[config.mk]
export PLATFORM = asap7
export DESIGN_NAME = fsm_counter_seq
export DESIGN_NICKNAME = d
export VERILOG_FILES = /design/src/rtl/fsm_counter_seq.sv
export SDC_FILE = /design/constraint.sdc
export NUM_CORES = 1
export LEC_CHECK = 0
export BUFFER_PORTS_ARGS = -buffer_cell BUFx4_ASAP7_75t_R
export CORE_MARGIN = 1.5
export CORE_UTILIZATION = 45
export CORNER = WC
export CTS_CLUSTER_DIAMETER = 10
export DETAILED_ROUTE_END_ITERATION = 10
export PLACE_DENSITY_LB_ADDON = 0.25
export SKIP_LAST_GASP = 1
export SYNTH_ARGS = -nofsm -noshare
export SYNTH_HDL_FRONTEND = slang
export SYNTH_SLANG_ARGS = --single-unit
export TNS_END_PERCENT = 10
[constraint.sdc]
# times in ps, capacitances in fF
create_clock -name clk -period 940 [get_ports clk]
set_input_delay 47 -clock clk [delete_from_list [all_inputs] [get_ports clk]]
set_output_delay 47 -clock clk [all_outputs]
set_load 3 [all_outputs]
[src/rtl/fsm_counter_seq.sv]
// fsm_counter_seq: Moore sequencer that counts a programmable range on go,
// then holds a done indication for a programmable number of ticks.
//
// Ports:
//   clk         board clock, rising edge
//   rst_btn     asynchronous active-low reset
//   go_btn      active-low go button, asynchronous to clk
//   dir         0 = count up, 1 = count down (sampled on the start tick)
//   led         current count
//   done_signal high while in DONE
//   busy        high while in COUNTING
//
// Optional feature: define FSM_COUNTER_SEQ_ABORT_EN so that a go request
// on a tick while counting aborts the run back to IDLE.
module fsm_counter_seq #(
    parameter int CLK_DIV   = 1500000,
    parameter int CNT_WIDTH = 4,
    parameter int CNT_MAX   = 15,
    parameter int DONE_HOLD = 1
) (
    input  logic                 clk,
    input  logic                 rst_btn,
    input  logic                 go_btn,
    input  logic                 dir,
    output logic [CNT_WIDTH-1:0] led,
    output logic                 done_signal,
    output logic                 busy
);

    localparam int DIV_W  = (CLK_DIV > 1) ? $clog2(CLK_DIV) : 1;
    localparam int HOLD_W = $clog2(DONE_HOLD + 1);

    localparam logic [DIV_W-1:0]     DIV_LAST  = DIV_W'(CLK_DIV - 1);
    localparam logic [DIV_W-1:0]     DIV_ONE   = DIV_W'(1);
    localparam logic [CNT_WIDTH-1:0] CNT_TOP   = CNT_WIDTH'(CNT_MAX);
    localparam logic [CNT_WIDTH-1:0] CNT_ONE   = CNT_WIDTH'(1);
    localparam logic [HOLD_W-1:0]    HOLD_LAST = HOLD_W'(DONE_HOLD);
    localparam logic [HOLD_W-1:0]    HOLD_ONE  = HOLD_W'(1);

    typedef enum logic [1:0] {
        S_IDLE  = 2'd0,
        S_COUNT = 2'd1,
        S_DONE  = 2'd2
    } state_t;

    // Clock-enable divider
    logic [DIV_W-1:0] div_cnt;
    logic             tick;

    assign tick = (div_cnt == DIV_LAST);

    always_ff @(posedge clk or negedge rst_btn) begin
        if (!rst_btn) begin
            div_cnt <= '0;
        end else if (tick) begin
            div_cnt <= '0;
        end else begin
            div_cnt <= div_cnt + DIV_ONE;
        end
    end

    // Go path. The synchroniser carries the inverted button so that the
    // cleared reset value means "not pressed" and no edge follows reset.
    logic go_s1;
    logic go_s2;
    logic pressed_d;
    logic go_pending;
    logic go_edge;
    logic go_req;
    logic abort;

    assign go_edge = go_s2 & ~pressed_d;
    assign go_req  = go_pending | go_edge;

    always_ff @(posedge clk or negedge rst_btn) begin
        if (!rst_btn) begin
            go_s1      <= 1'b0;
            go_s2      <= 1'b0;
            pressed_d  <= 1'b0;
            go_pending <= 1'b0;
        end else begin
            go_s1     <= ~go_btn;
            go_s2     <= go_s1;
            pressed_d <= go_s2;
            // A tick consumes the request; an edge on the tick cycle is
            // used directly, so it need not be remembered.
            if (tick) begin
                go_pending <= 1'b0;
            end else if (go_edge) begin
                go_pending <= 1'b1;
            end
        end
    end

`ifdef FSM_COUNTER_SEQ_ABORT_EN
    assign abort = go_req;
`else
    assign abort = 1'b0;
`endif

    // Sequencer
    state_t              state;
    state_t              state_n;
    logic [CNT_WIDTH-1:0] led_n;
    logic [HOLD_W-1:0]   hold_cnt;
    logic [HOLD_W-1:0]   hold_n;
    logic                dir_q;
    logic                dir_n;
    logic [CNT_WIDTH-1:0] cnt_end;

    assign cnt_end = dir_q ? '0 : CNT_TOP;

    always_ff @(posedge clk or negedge rst_btn) begin
        if (!rst_btn) begin
            state    <= S_IDLE;
            led      <= '0;
            hold_cnt <= '0;
            dir_q    <= 1'b0;
        end else begin
            state    <= state_n;
            led      <= led_n;
            hold_cnt <= hold_n;
            dir_q    <= dir_n;
        end
    end

    always_comb begin
        state_n = state;
        led_n   = led;
        hold_n  = hold_cnt;
        dir_n   = dir_q;
        if (tick) begin
            case (state)
                S_IDLE: begin
                    led_n = '0;
                    if (go_req) begin
                        dir_n   = dir;
                        led_n   = dir ? CNT_TOP : '0;
                        state_n = S_COUNT;
                    end
                end
                S_COUNT: begin
                    if (abort) begin
                        state_n = S_IDLE;
                        led_n   = '0;
                    end else if (led == cnt_end) begin
                        state_n = S_DONE;
                        hold_n  = HOLD_ONE;
                    end else if (dir_q) begin
                        led_n = led - CNT_ONE;
                    end else begin
                        led_n = led + CNT_ONE;
                    end
                end
                S_DONE: begin
                    if (hold_cnt == HOLD_LAST) begin
                        state_n = S_IDLE;
                        led_n   = '0;
                    end else begin
                        hold_n = hold_cnt + HOLD_ONE;
                    end
                end
                default: begin
                    state_n = S_IDLE;
                    led_n   = '0;
                end
            endcase
        end
    end

    assign busy        = (state == S_COUNT);
    assign done_signal = (state == S_DONE);

endmodule
==> results.ini, run 1 <==
[grt]
grt_pass1_wl_um = 709
grt_max_degree = 34
grt_pass1_vias = 1537
gr-total-overflow = 0
grt_usage_pct = 4.93

[pwr]
finalPower_w = 0.0000391
p_per_area_nw_per_um2 = 1330
ir_drop_mv = 0.463
power.leakage_nw = 306

[clocking]
path_clk_slew_ps = 45
cts_max_path_buffers = 2
cts-root-buf = BUFx2
htreeDepth = 2
cts_buffers = 5
cts_sinks = 33
cts_resized = 0
cts_tree = built
insertion_delay_ps = 74
post-cts-setup-buffers = 0
cts_hold_buffers = 2

[routing]
drc = 0
drt_wl_total_um = 428
dr.max_layer_used = M5
drtIter0Drc = 57
ant_nets = 0
wl_m3_um = 223
routed-via-count = 1657
vias_per_cell = 6.32
wl_m2_um = 160
wire_per_inst_um = 1.63
wl_m4_um = 34
first_pass_iters = 2

[synthesis]
synth_cell_types = 29
synth_top_cells_by_area = DFFASRHQNx1, XOR2x2, AO21x1, NAND2x1, OAI21x1
yosysSeqAreaShare_pct = 50.0
synthArstFlopShare_pct = 100
synth_commonest_cells = DFFASRHQNx1, INVx1, AO21x1, NAND2x1, AND2x2
synth.avg_cell_area_um2 = 0.156
synthMostInstantiatedCell = DFFASRHQNx1
synth_area_um2 = 25.0
yosys.area.top_type_share_pct = 50.0
synth_top_area_cell = DFFASRHQNx1
synthFlopType = DFFASRHQNx1
synth_seq_cells = 33
synth_cells = 160
ys.warnings.count = 1

[sta]
layout_min_cycle_time_ps = 479
tightest_slew_ps = 123
period_share_pct = 51.0
fmax_mhz = 2090
max_slew_margin_pct = 61.4
setup_violations = 0
drv_slew = 0
fin_hold_ws_ps = 8.84
skew_ps = 6.94
hold_violations = 0
rsz0062_at_grt = no
setup_tns_ps = 0

[cells_and_area]
layout.nets = 212
drive_above_1_share_pct = 26.0
fill_cells = 312
area_delta_synth_final_pct = 17.3
antenna_cells = 0

[floorplan]
start_util_pct = 46.4
die_w_um = 10.5
dieArea_um2 = 109
core.rowCount = 27
core-area_um2 = 53.9
die_y_um = 10.5
io-pin-count = 10

[placement]
dp_hpwl_um = 318
place_congestion = 0.528
portBuffers = 9

[outcome]
status = completed

[critical_path]
crit_path_max_fanout = 6
path_buf_inv = 0
crit_chain = OR4x2 > OR5x1 > OR3x2 > OAI21x1 > AND3x2
cp.arrival_ps = 527
cp_slowest_cell = DFFASRHQNx1
setup.worst_path.class = reg2reg
critPathLaunchType = flip-flop
critPathRequiredTime_ps = 988
end_kind = flip-flop
ff2ff_path_depth = 5
critPathTopFamily = simple AND/OR/NAND/NOR gates
cp_slowest_stage_delay_ps = 128
crit_cells = 5

[min_path]
worstHoldPathCells = 3
hold_path_class = in2reg

[job]
drv_cap = 0

## report_power, final
part	leakage, nW	switching, W	internal [W]
clock	7.54	0.0000100	0.00000664
combinational	231	0.00000165	0.000000564
sequential	67.9	0.0000000444	0.0000199
## sequential cells by signal (all words and copies together), names as in the netlist
name / cells
pressed_d: 1
dir_q: 1
div_cnt: 21
go_s1: 1
go_s2: 1
hold_cnt: 1
go_pending: 1
state: 2
led: 4
## metrics by stage
step	instances	area [um^2]	setup WS [ps]	util, %
global placement	251	28.6	471	53.0
finish	262	29.4	461	54.4
floorplan	192	26.4	482	-
global route	262	29.4	450	54.4
CTS	261	29.3	462	54.3
detailed placement	251	28.6	465	53.0
## final timing paths
path,startpoint,to,slack (ps)
setup / recovery,div_cnt[0],div_cnt[20],461
hold / removal,dir,dir_q,9
setup reg to reg,div_cnt[0],div_cnt[20],461
hold reg to reg,go_s1,go_s2,69
max in group asynchronous,rst_btn,div_cnt[6],891
min in group asynchronous,rst_btn,div_cnt[14],10
## area by class of cell
type / instances / area, um^2 / share of cell area (%)
Multi-Input combinational cell: 107 / 11.5 / 39.0
Clock buffer: 8 / 0.583 / 1.99
Tie cell: 33 / 1.44 / 4.92
Timing Repair Buffer: 12 / 1.14 / 3.87
Sequential cell: 33 / 12.5 / 42.6
Inverter: 15 / 0.656 / 2.23
Tap cell: 54 / 1.57 / 5.36
## per-layer routing
| metal | track usage, % | vias to the layer above |
|---|---|---|
| M5 | 1.32 | 0 |
| M7 | 0 | - |
| M2 | 10.9 | 925 |
| M3 | 9.93 | 99 |
| M4 | 1.83 | 14 |
| M1 | - | 619 |
| M6 | 0 | 0 |
## cells by family after synthesis
logic type,synth area share [%]
flip-flops,50.0
adder cells (fa/ha/maj),0.815
buffers and inverters,4.08
XOR/XNOR,7.05
other,0.175
AND/OR/NAND/NOR,26.2
AO/OA/AOI/OAI,11.7
## placed cells by master, fill, tap and decap left out, types with 2 or more instances in the layout
cell         Yosys  layout
AND4x1           3       3
OR3x1            7       7
OA21x2           5       5
XOR2x2           8       8
OAI21x1          7       7
AND3x1           8       8
AND2x2           9       9
DFFASRHQNx1     33      33
AOI21x1          2       2
NOR2x1           5       5
OR2x2            4       4
OR5x1            5       5
XNOR2x2          3       3
AO221x1          2       2
INVx1           15      15
BUFx2            3      11
AND5x1           4       4
AO21x1          11      11
TIEHIx1          1      33
NAND2x1         10      10
NOR3x1           3       3
BUFx4            0       9
OR4x1            5       5
## worst min-delay path, delay by kind of cell
kind | cells | cell delay, ps
AO/OA/AOI/OAI | 1 | 14
buffers and inverters | 2 | 51
(Power assumes the default switching activity.)
==> run 2, diff against run 1 <==
ABC_AREA = 1   (was unset)
clock period = 495 ps   (was 940 ps; I/O delays follow)
==> results.ini, run 2 <==
[sta]
max_slew_margin_pct = 29.8  ; -32 points
setup_violations = 0  ; unchanged
fmax_mhz = 2480  ; +19%
setup_tns_ps = 0  ; unchanged
finalWorstSetupSlack_ps = 92.0  ; -369 ps
hold_violations = 0  ; unchanged
skew_ps = 8.76  ; +1.83 ps
period_share_pct = 81.4  ; +30 points
rsz0062_at_grt = no
tightest_slew_ps = 224  ; +101 ps
layout_min_cycle_time_ps = 403  ; -76.2 ps
drv_slew = 0  ; unchanged

[synthesis]
synth_seq_cells = 33  ; unchanged
synthArstFlopShare_pct = 100  ; unchanged
synth_top_cells_by_area = DFFASRHQNx1, NOR2x1, OAI21x1, NOR2x2, XOR2x2
synth_cells = 205  ; +28%
yosysSeqAreaShare_pct = 40.9  ; -9.1 points
synth_top_area_cell = DFFASRHQNx1
synthFlopType = DFFASRHQNx1
synth_commonest_cells = DFFASRHQNx1, NOR2x1, INVx1, NAND2x1, OAI21x1
synth_area_um2 = 30.6  ; +22%
synth_cell_types = 30  ; +3.4%
synth.avg_cell_area_um2 = 0.149  ; -4.6%
ys.warnings.count = 1  ; unchanged
synthMostInstantiatedCell = DFFASRHQNx1
yosys.area.top_type_share_pct = 40.9  ; -9.1 points

[pwr]
power.leakage_nw = 395  ; +29%
p_per_area_nw_per_um2 = 2290  ; +72%
ir_drop_mv = 0.682  ; +47%

[critical_path]
critPathRequiredTime_ps = 544  ; -444 ps
ff2ff_path_depth = 7  ; +2
critPathLaunchType = flip-flop
end_kind = flip-flop
critPathTopFamily = simple AND/OR/NAND/NOR gates
cp.arrival_ps = 452  ; -75 ps
crit_chain = NOR2x2 > NAND2x2 > NOR2x2 > NAND3x2 > NOR2x2 > NOR2x1 > AND2x4
worstReg2RegEnd = div_cnt[17]
setup.worst_path.class = reg2reg
reg2reg_from = div_cnt[0]
cp_slowest_cell = DFFASRHQNx1
rrSetupSlack_ps = 92  ; -369 ps
cpMostUsedCell = NOR2x2
path_buf_inv = 0  ; unchanged
cp_slowest_stage_delay_ps = 117  ; -11 ps
crit_path_max_fanout = 5  ; -1

[floorplan]
start_util_pct = 46.0  ; -0.41 points
die_y_um = 11.2  ; +7.5%
die_w_um = 11.2  ; +7.5%
core-area_um2 = 66.5  ; +23%
io-pin-count = 10  ; unchanged
core.rowCount = 30  ; +11%
dieArea_um2 = 126  ; +16%

[clocking]
htreeDepth = 2  ; unchanged
cts_tree = built
path_clk_slew_ps = 50  ; +5 ps
insertion_delay_ps = 77  ; +3 ps
cts_max_path_buffers = 2  ; unchanged
cts_sinks = 33  ; unchanged
cts-root-buf = BUFx2
cts_buffers = 5  ; unchanged
post-cts-setup-buffers = 0  ; unchanged

[cells_and_area]
antenna_cells = 0  ; unchanged
top_register = div_cnt
drive_above_1_share_pct = 32.3  ; +6.3 points
final_cell_mix = DFFASRHQNx1, TIEHIx1, NOR2x1
area_delta_synth_final_pct = 16.0
top_regs = div_cnt: 21 flops, led: 4 flops, state: 2 flops
layout.nets = 261  ; +23%
largest_reg_flops = 21  ; unchanged

[grt]
grt_pass1_vias = 1684  ; +9.6%
gr-total-overflow = 0  ; unchanged
grt_usage_pct = 4.91  ; -0.016 points
grt_max_degree = 34  ; unchanged
grt_pass1_wl_um = 787  ; +11%

[routing]
ant_nets = 0  ; unchanged
vias_per_cell = 5.68  ; -10%
drtIter0Drc = 44  ; -23%
drc = 0  ; unchanged
routed-via-count = 1800  ; +8.6%
drt_wl_total_um = 463  ; +8.2%
wire_per_inst_um = 1.46  ; -11%
first_pass_iters = 3  ; +1

[placement]
dp_worst_setup_slack_ps = 99.8  ; -366 ps
dp_hpwl_um = 365  ; +15%
portBuffers = 9  ; unchanged
place_congestion = 0.521  ; -1.4%

[min_path]
worstHoldPathCells = 5  ; +2
hold_path_class = in2reg
worstHoldStart = go_btn
min_to = go_s1

[job]
drv_cap = 0  ; unchanged

[outcome]
status = completed

[run 2: cells by family after synthesis]
family	after synthesis	synth area share, %
compound gates	29	10.6
fa+ha+maj	1	0.667
simple gates	97	35.6
flops	33	40.9
other cells	1	0.143
buf+inv	31	5.29
xor+xnor	13	6.82
[run 2: metal layers]
| layer | wire length [um] | up-vias | GRT usage (%) |
|---|---|---|---|
| M1 | - | 698 | - |
| M2 | 184 | 1036 | 10.9 |
| M3 | 238 | 53 | 9.94 |
| M4 | 28 | 13 | 1.45 |
| M5 | 12 | 0 | 1.69 |
| M6 | 0 | 0 | 0 |
| M7 | 0 | - | 0 |
[run 2: tightest hold or removal path, stage by stage]
cell and delay (ps):
BUFx2 20, BUFx4 31, BUFx2 24, INVx1 9
BUFx2 25
[run 2: area by class of cell]
| type | instances | area [um^2] |
|---|---|---|
| Fill cell | 379 | 31.0 |
| Multi-Input combinational cell | 140 | 16.4 |
| Sequential cell | 33 | 12.5 |
| Tap cell | 60 | 1.75 |
| Tie cell | 33 | 1.44 |
| Inverter | 29 | 1.40 |
| Timing Repair Buffer | 14 | 1.28 |
| Clock buffer | 7 | 0.612 |
| Clock inverter | 1 | 0.0729 |
[run 2: power breakdown]
| part | internal (W) | switching [W] | total [W] | leakage [nW] |
|---|---|---|---|---|
| Sequential | 0.0000402 | 0.0000000760 | 0.0000404 | 73.2 |
| Combinational | 0.00000110 | 0.00000328 | 0.00000470 | 312 |
| Clock | 0.0000156 | 0.0000205 | 0.0000361 | 10.0 |
[run 2: repair_timing]
| action | CTS | global route |
|---|---|---|
| hold endpoints to repair | 34 | 0 |
| hold buffers | 5 | 0 |
| gates resized for setup | 0 | 0 |
[run 2: worst max-delay path by stage]
stage | from | endpoint | slack [ps] | cells after the start
floorplan | led[0] | state[1] | 123 | 7
global placement | div_cnt[0] | state[0] | 102 | 7
detailed placement | div_cnt[0] | div_cnt[20] | 100 | 8
CTS | div_cnt[0] | div_cnt[17] | 92 | 7
global route | div_cnt[0] | div_cnt[18] | 75 | 7
finish | div_cnt[0] | div_cnt[17] | 92 | 7
[run 2: per-stage QoR]
step | cell area, um^2 | power, W | util (%) | instances | hold slack (ps)
2_1_floorplan | 32.0 | 0.0000442 | - | 237 | -3.50
3_3_place_gp | 34.4 | 0.0000459 | 51.8 | 304 | 44.5
3_5_place_dp | 34.4 | 0.0000459 | 51.8 | 304 | 45.7
4_1_cts | 35.5 | 0.0000818 | 53.4 | 317 | 21.1
5_1_grt | 35.5 | 0.0000844 | 53.4 | 317 | 19.5
6_report | 35.5 | 0.0000812 | 53.4 | 317 | 25.5
==> run 3, diff against run 2 <==
ABC_AREA = 0   (was 1)
clock period = 330 ps   (was 495 ps; I/O delays follow)
==> results.ini, run 3 (same netlist as run 1, synthesis figures left out) <==
[routing]
drc = 0  ; unchanged
routed-via-count = 1880  ; +4.4%
wl_m4_um = 40  ; +43%
first_pass_iters = 3  ; unchanged
wl_m3_um = 236  ; -0.84%
wire_per_inst_um = 1.45  ; -0.39%
drt_wl_total_um = 467  ; +0.86%
ant_nets = 0  ; unchanged
vias_per_cell = 5.86  ; +3.1%
wl_m2_um = 181  ; -1.6%
drtIter0Drc = 14  ; -68%

[sta]
skew_ps = 6.65  ; -2.11 ps
layout_min_cycle_time_ps = 414  ; +10.5 ps
setup_violations = 27  ; +27
finalWorstSetupSlack_ps = -83.5  ; -176 ps
fin_hold_ws_ps = 21.1  ; -4.41 ps
setup_tns_ps = -1570  ; -1570 ps
max_slew_margin_pct = 32.3  ; +2.4 points
hold_violations = 0  ; unchanged
fmax_mhz = 2420  ; -2.5%
rsz0062_at_grt = yes
tightest_slew_ps = 217  ; -7.76 ps
drv_slew = 0  ; unchanged
period_share_pct = 125  ; +44 points

[cells_and_area]
top_register = div_cnt
area_delta_synth_final_pct = 35.9
fin_util_pct = 63.1  ; +9.7 points
top_regs = div_cnt: 21 flops, led: 4 flops, state: 2 flops
final_cell_mix = BUFx2, DFFASRHQNx1, TIEHIx1
largest_reg_flops = 21  ; unchanged
antenna_cells = 0  ; unchanged
drive_above_1_share_pct = 43.1  ; +11 points
final_common_cell = BUFx2
layout.nets = 271  ; +3.8%

[outcome]
status = finished, violations left
violations = setup timing

[floorplan]
start_util_pct = 46.4  ; +0.41 points
io-pin-count = 10  ; unchanged
core.rowCount = 27  ; -10%
die_y_um = 10.5  ; -7.0%
die_w_um = 10.5  ; -7.0%
core-area_um2 = 53.9  ; -19%
dieArea_um2 = 109  ; -13%

[clocking]
path_clk_slew_ps = 44  ; -6 ps
insertion_delay_ps = 75  ; -2 ps
htreeDepth = 2  ; unchanged
cts-root-buf = BUFx2
cts_sinks = 33  ; unchanged
cts_tree = built
cts_buffers = 5  ; unchanged
cts_max_path_buffers = 2  ; unchanged

[placement]
portBuffers = 9  ; unchanged
dp_hpwl_um = 370  ; +1.4%
place_congestion = 0.584  ; +12%

[job]
drv_cap = 0  ; unchanged

[pwr]
power.leakage_nw = 415  ; +5.0%
finalPower_w = 0.000112  ; +38%
p_per_area_nw_per_um2 = 3290  ; +44%
ir_drop_mv = 1.01  ; +48%

[min_path]
hold_path_class = in2reg

[critical_path]
cp.arrival_ps = 460  ; +8 ps
setup.worst_path.class = reg2reg
crit_path_max_fanout = 4  ; -1
end_kind = flip-flop
critPathLaunchType = flip-flop
critPathRequiredTime_ps = 376  ; -168 ps

[grt]
grt_usage_pct = 5.67  ; +0.76 points
grt_pass1_vias = 1831  ; +8.7%
grt_max_degree = 34  ; unchanged
gr-total-overflow = 0  ; unchanged
grt_pass1_wl_um = 828  ; +5.2%

==> run 3: cell count changes in the layout (fill, tap and decap cells not counted), sizes merged, moves of 7 or more <==
| cell | previous run | this run |
|---|---|---|
| NAND2 | 20 | 10 |
| INV | 30 | 15 |
| NOR2 | 38 | 5 |
| BUF | 21 | 79 |
| AO21 | 4 | 11 |
| OAI21 | 16 | 7 |
| AND2 | 19 | 9 |
| OR3 | 0 | 8 |
==> run 3: final timing paths <==
kind,depth (start not counted),startpoint,to,slack [ps]
max reg2reg,5,div_cnt[1],div_cnt[14],-84
min in group asynchronous,3,rst_btn,div_cnt[18],29
min,5,go_btn,go_s1,21
max,5,div_cnt[1],div_cnt[14],-84
max in group asynchronous,3,rst_btn,div_cnt[5],247
min reg2reg,1,go_s1,go_s2,62
==> run 3: through the flow <==
| step | cells | area [um^2] | worst slack [ps] |
|---|---|---|---|
| 2_1_floorplan | 192 | 26.4 | -113 |
| 3_3_place_gp | 303 | 32.5 | -74.9 |
| 3_5_place_dp | 303 | 32.5 | -82.9 |
| 4_1_cts | 320 | 34.0 | -81.6 |
| 5_1_grt | 321 | 34.0 | -91.0 |
| 6_report | 321 | 34.0 | -83.5 |
==> run 3: repair_timing <==
| item | 4_1_cts | 5_1_grt |
|---|---|---|
| pin swaps | 6 | 3 |
| setup buffers | 2 | 1 |
| gates cloned | 0 | 0 |
| hold buffers | 7 | 0 |
| endpoints found under the hold margin | 35 | 0 |
| setup endpoints to repair | 28 | 28 |
| resized for setup | 3 | 0 |
==> run 3: report_power, final <==
part           internal [W]    total, W  switching (W)
registers         0.0000568   0.0000570    0.000000112
clock network     0.0000189   0.0000476      0.0000287
logic            0.00000207  0.00000726     0.00000485
==> run 3: final cells by class <==
type,count,area (um^2)
clock buffer,8,0.583
fill,300,19.9
timing repair buffer,71,5.57
tap,54,1.57
multi-input combinational,107,11.7
sequential,33,12.5
tie,33,1.44
inverter,15,0.656
==> run 3: routing by layer <==
metal | track usage [%] | up-vias | share of wire, %
M1 | - | 737 | -
M2 | 12.7 | 1041 | 39
M3 | 11.5 | 93 | 51
M4 | 1.75 | 9 | 8.6
M5 | 1.55 | 0 | 1.7
M6 | 0 | 0 | 0
M7 | 0 | - | 0
==> run 3: critical path: stages (launching register included) <==
cell and delay, ps:
DFFASRHQNx1 105, OR5x2 91, OR2x2 48, OR3x1 59, XOR2x2 55, AND2x2 28
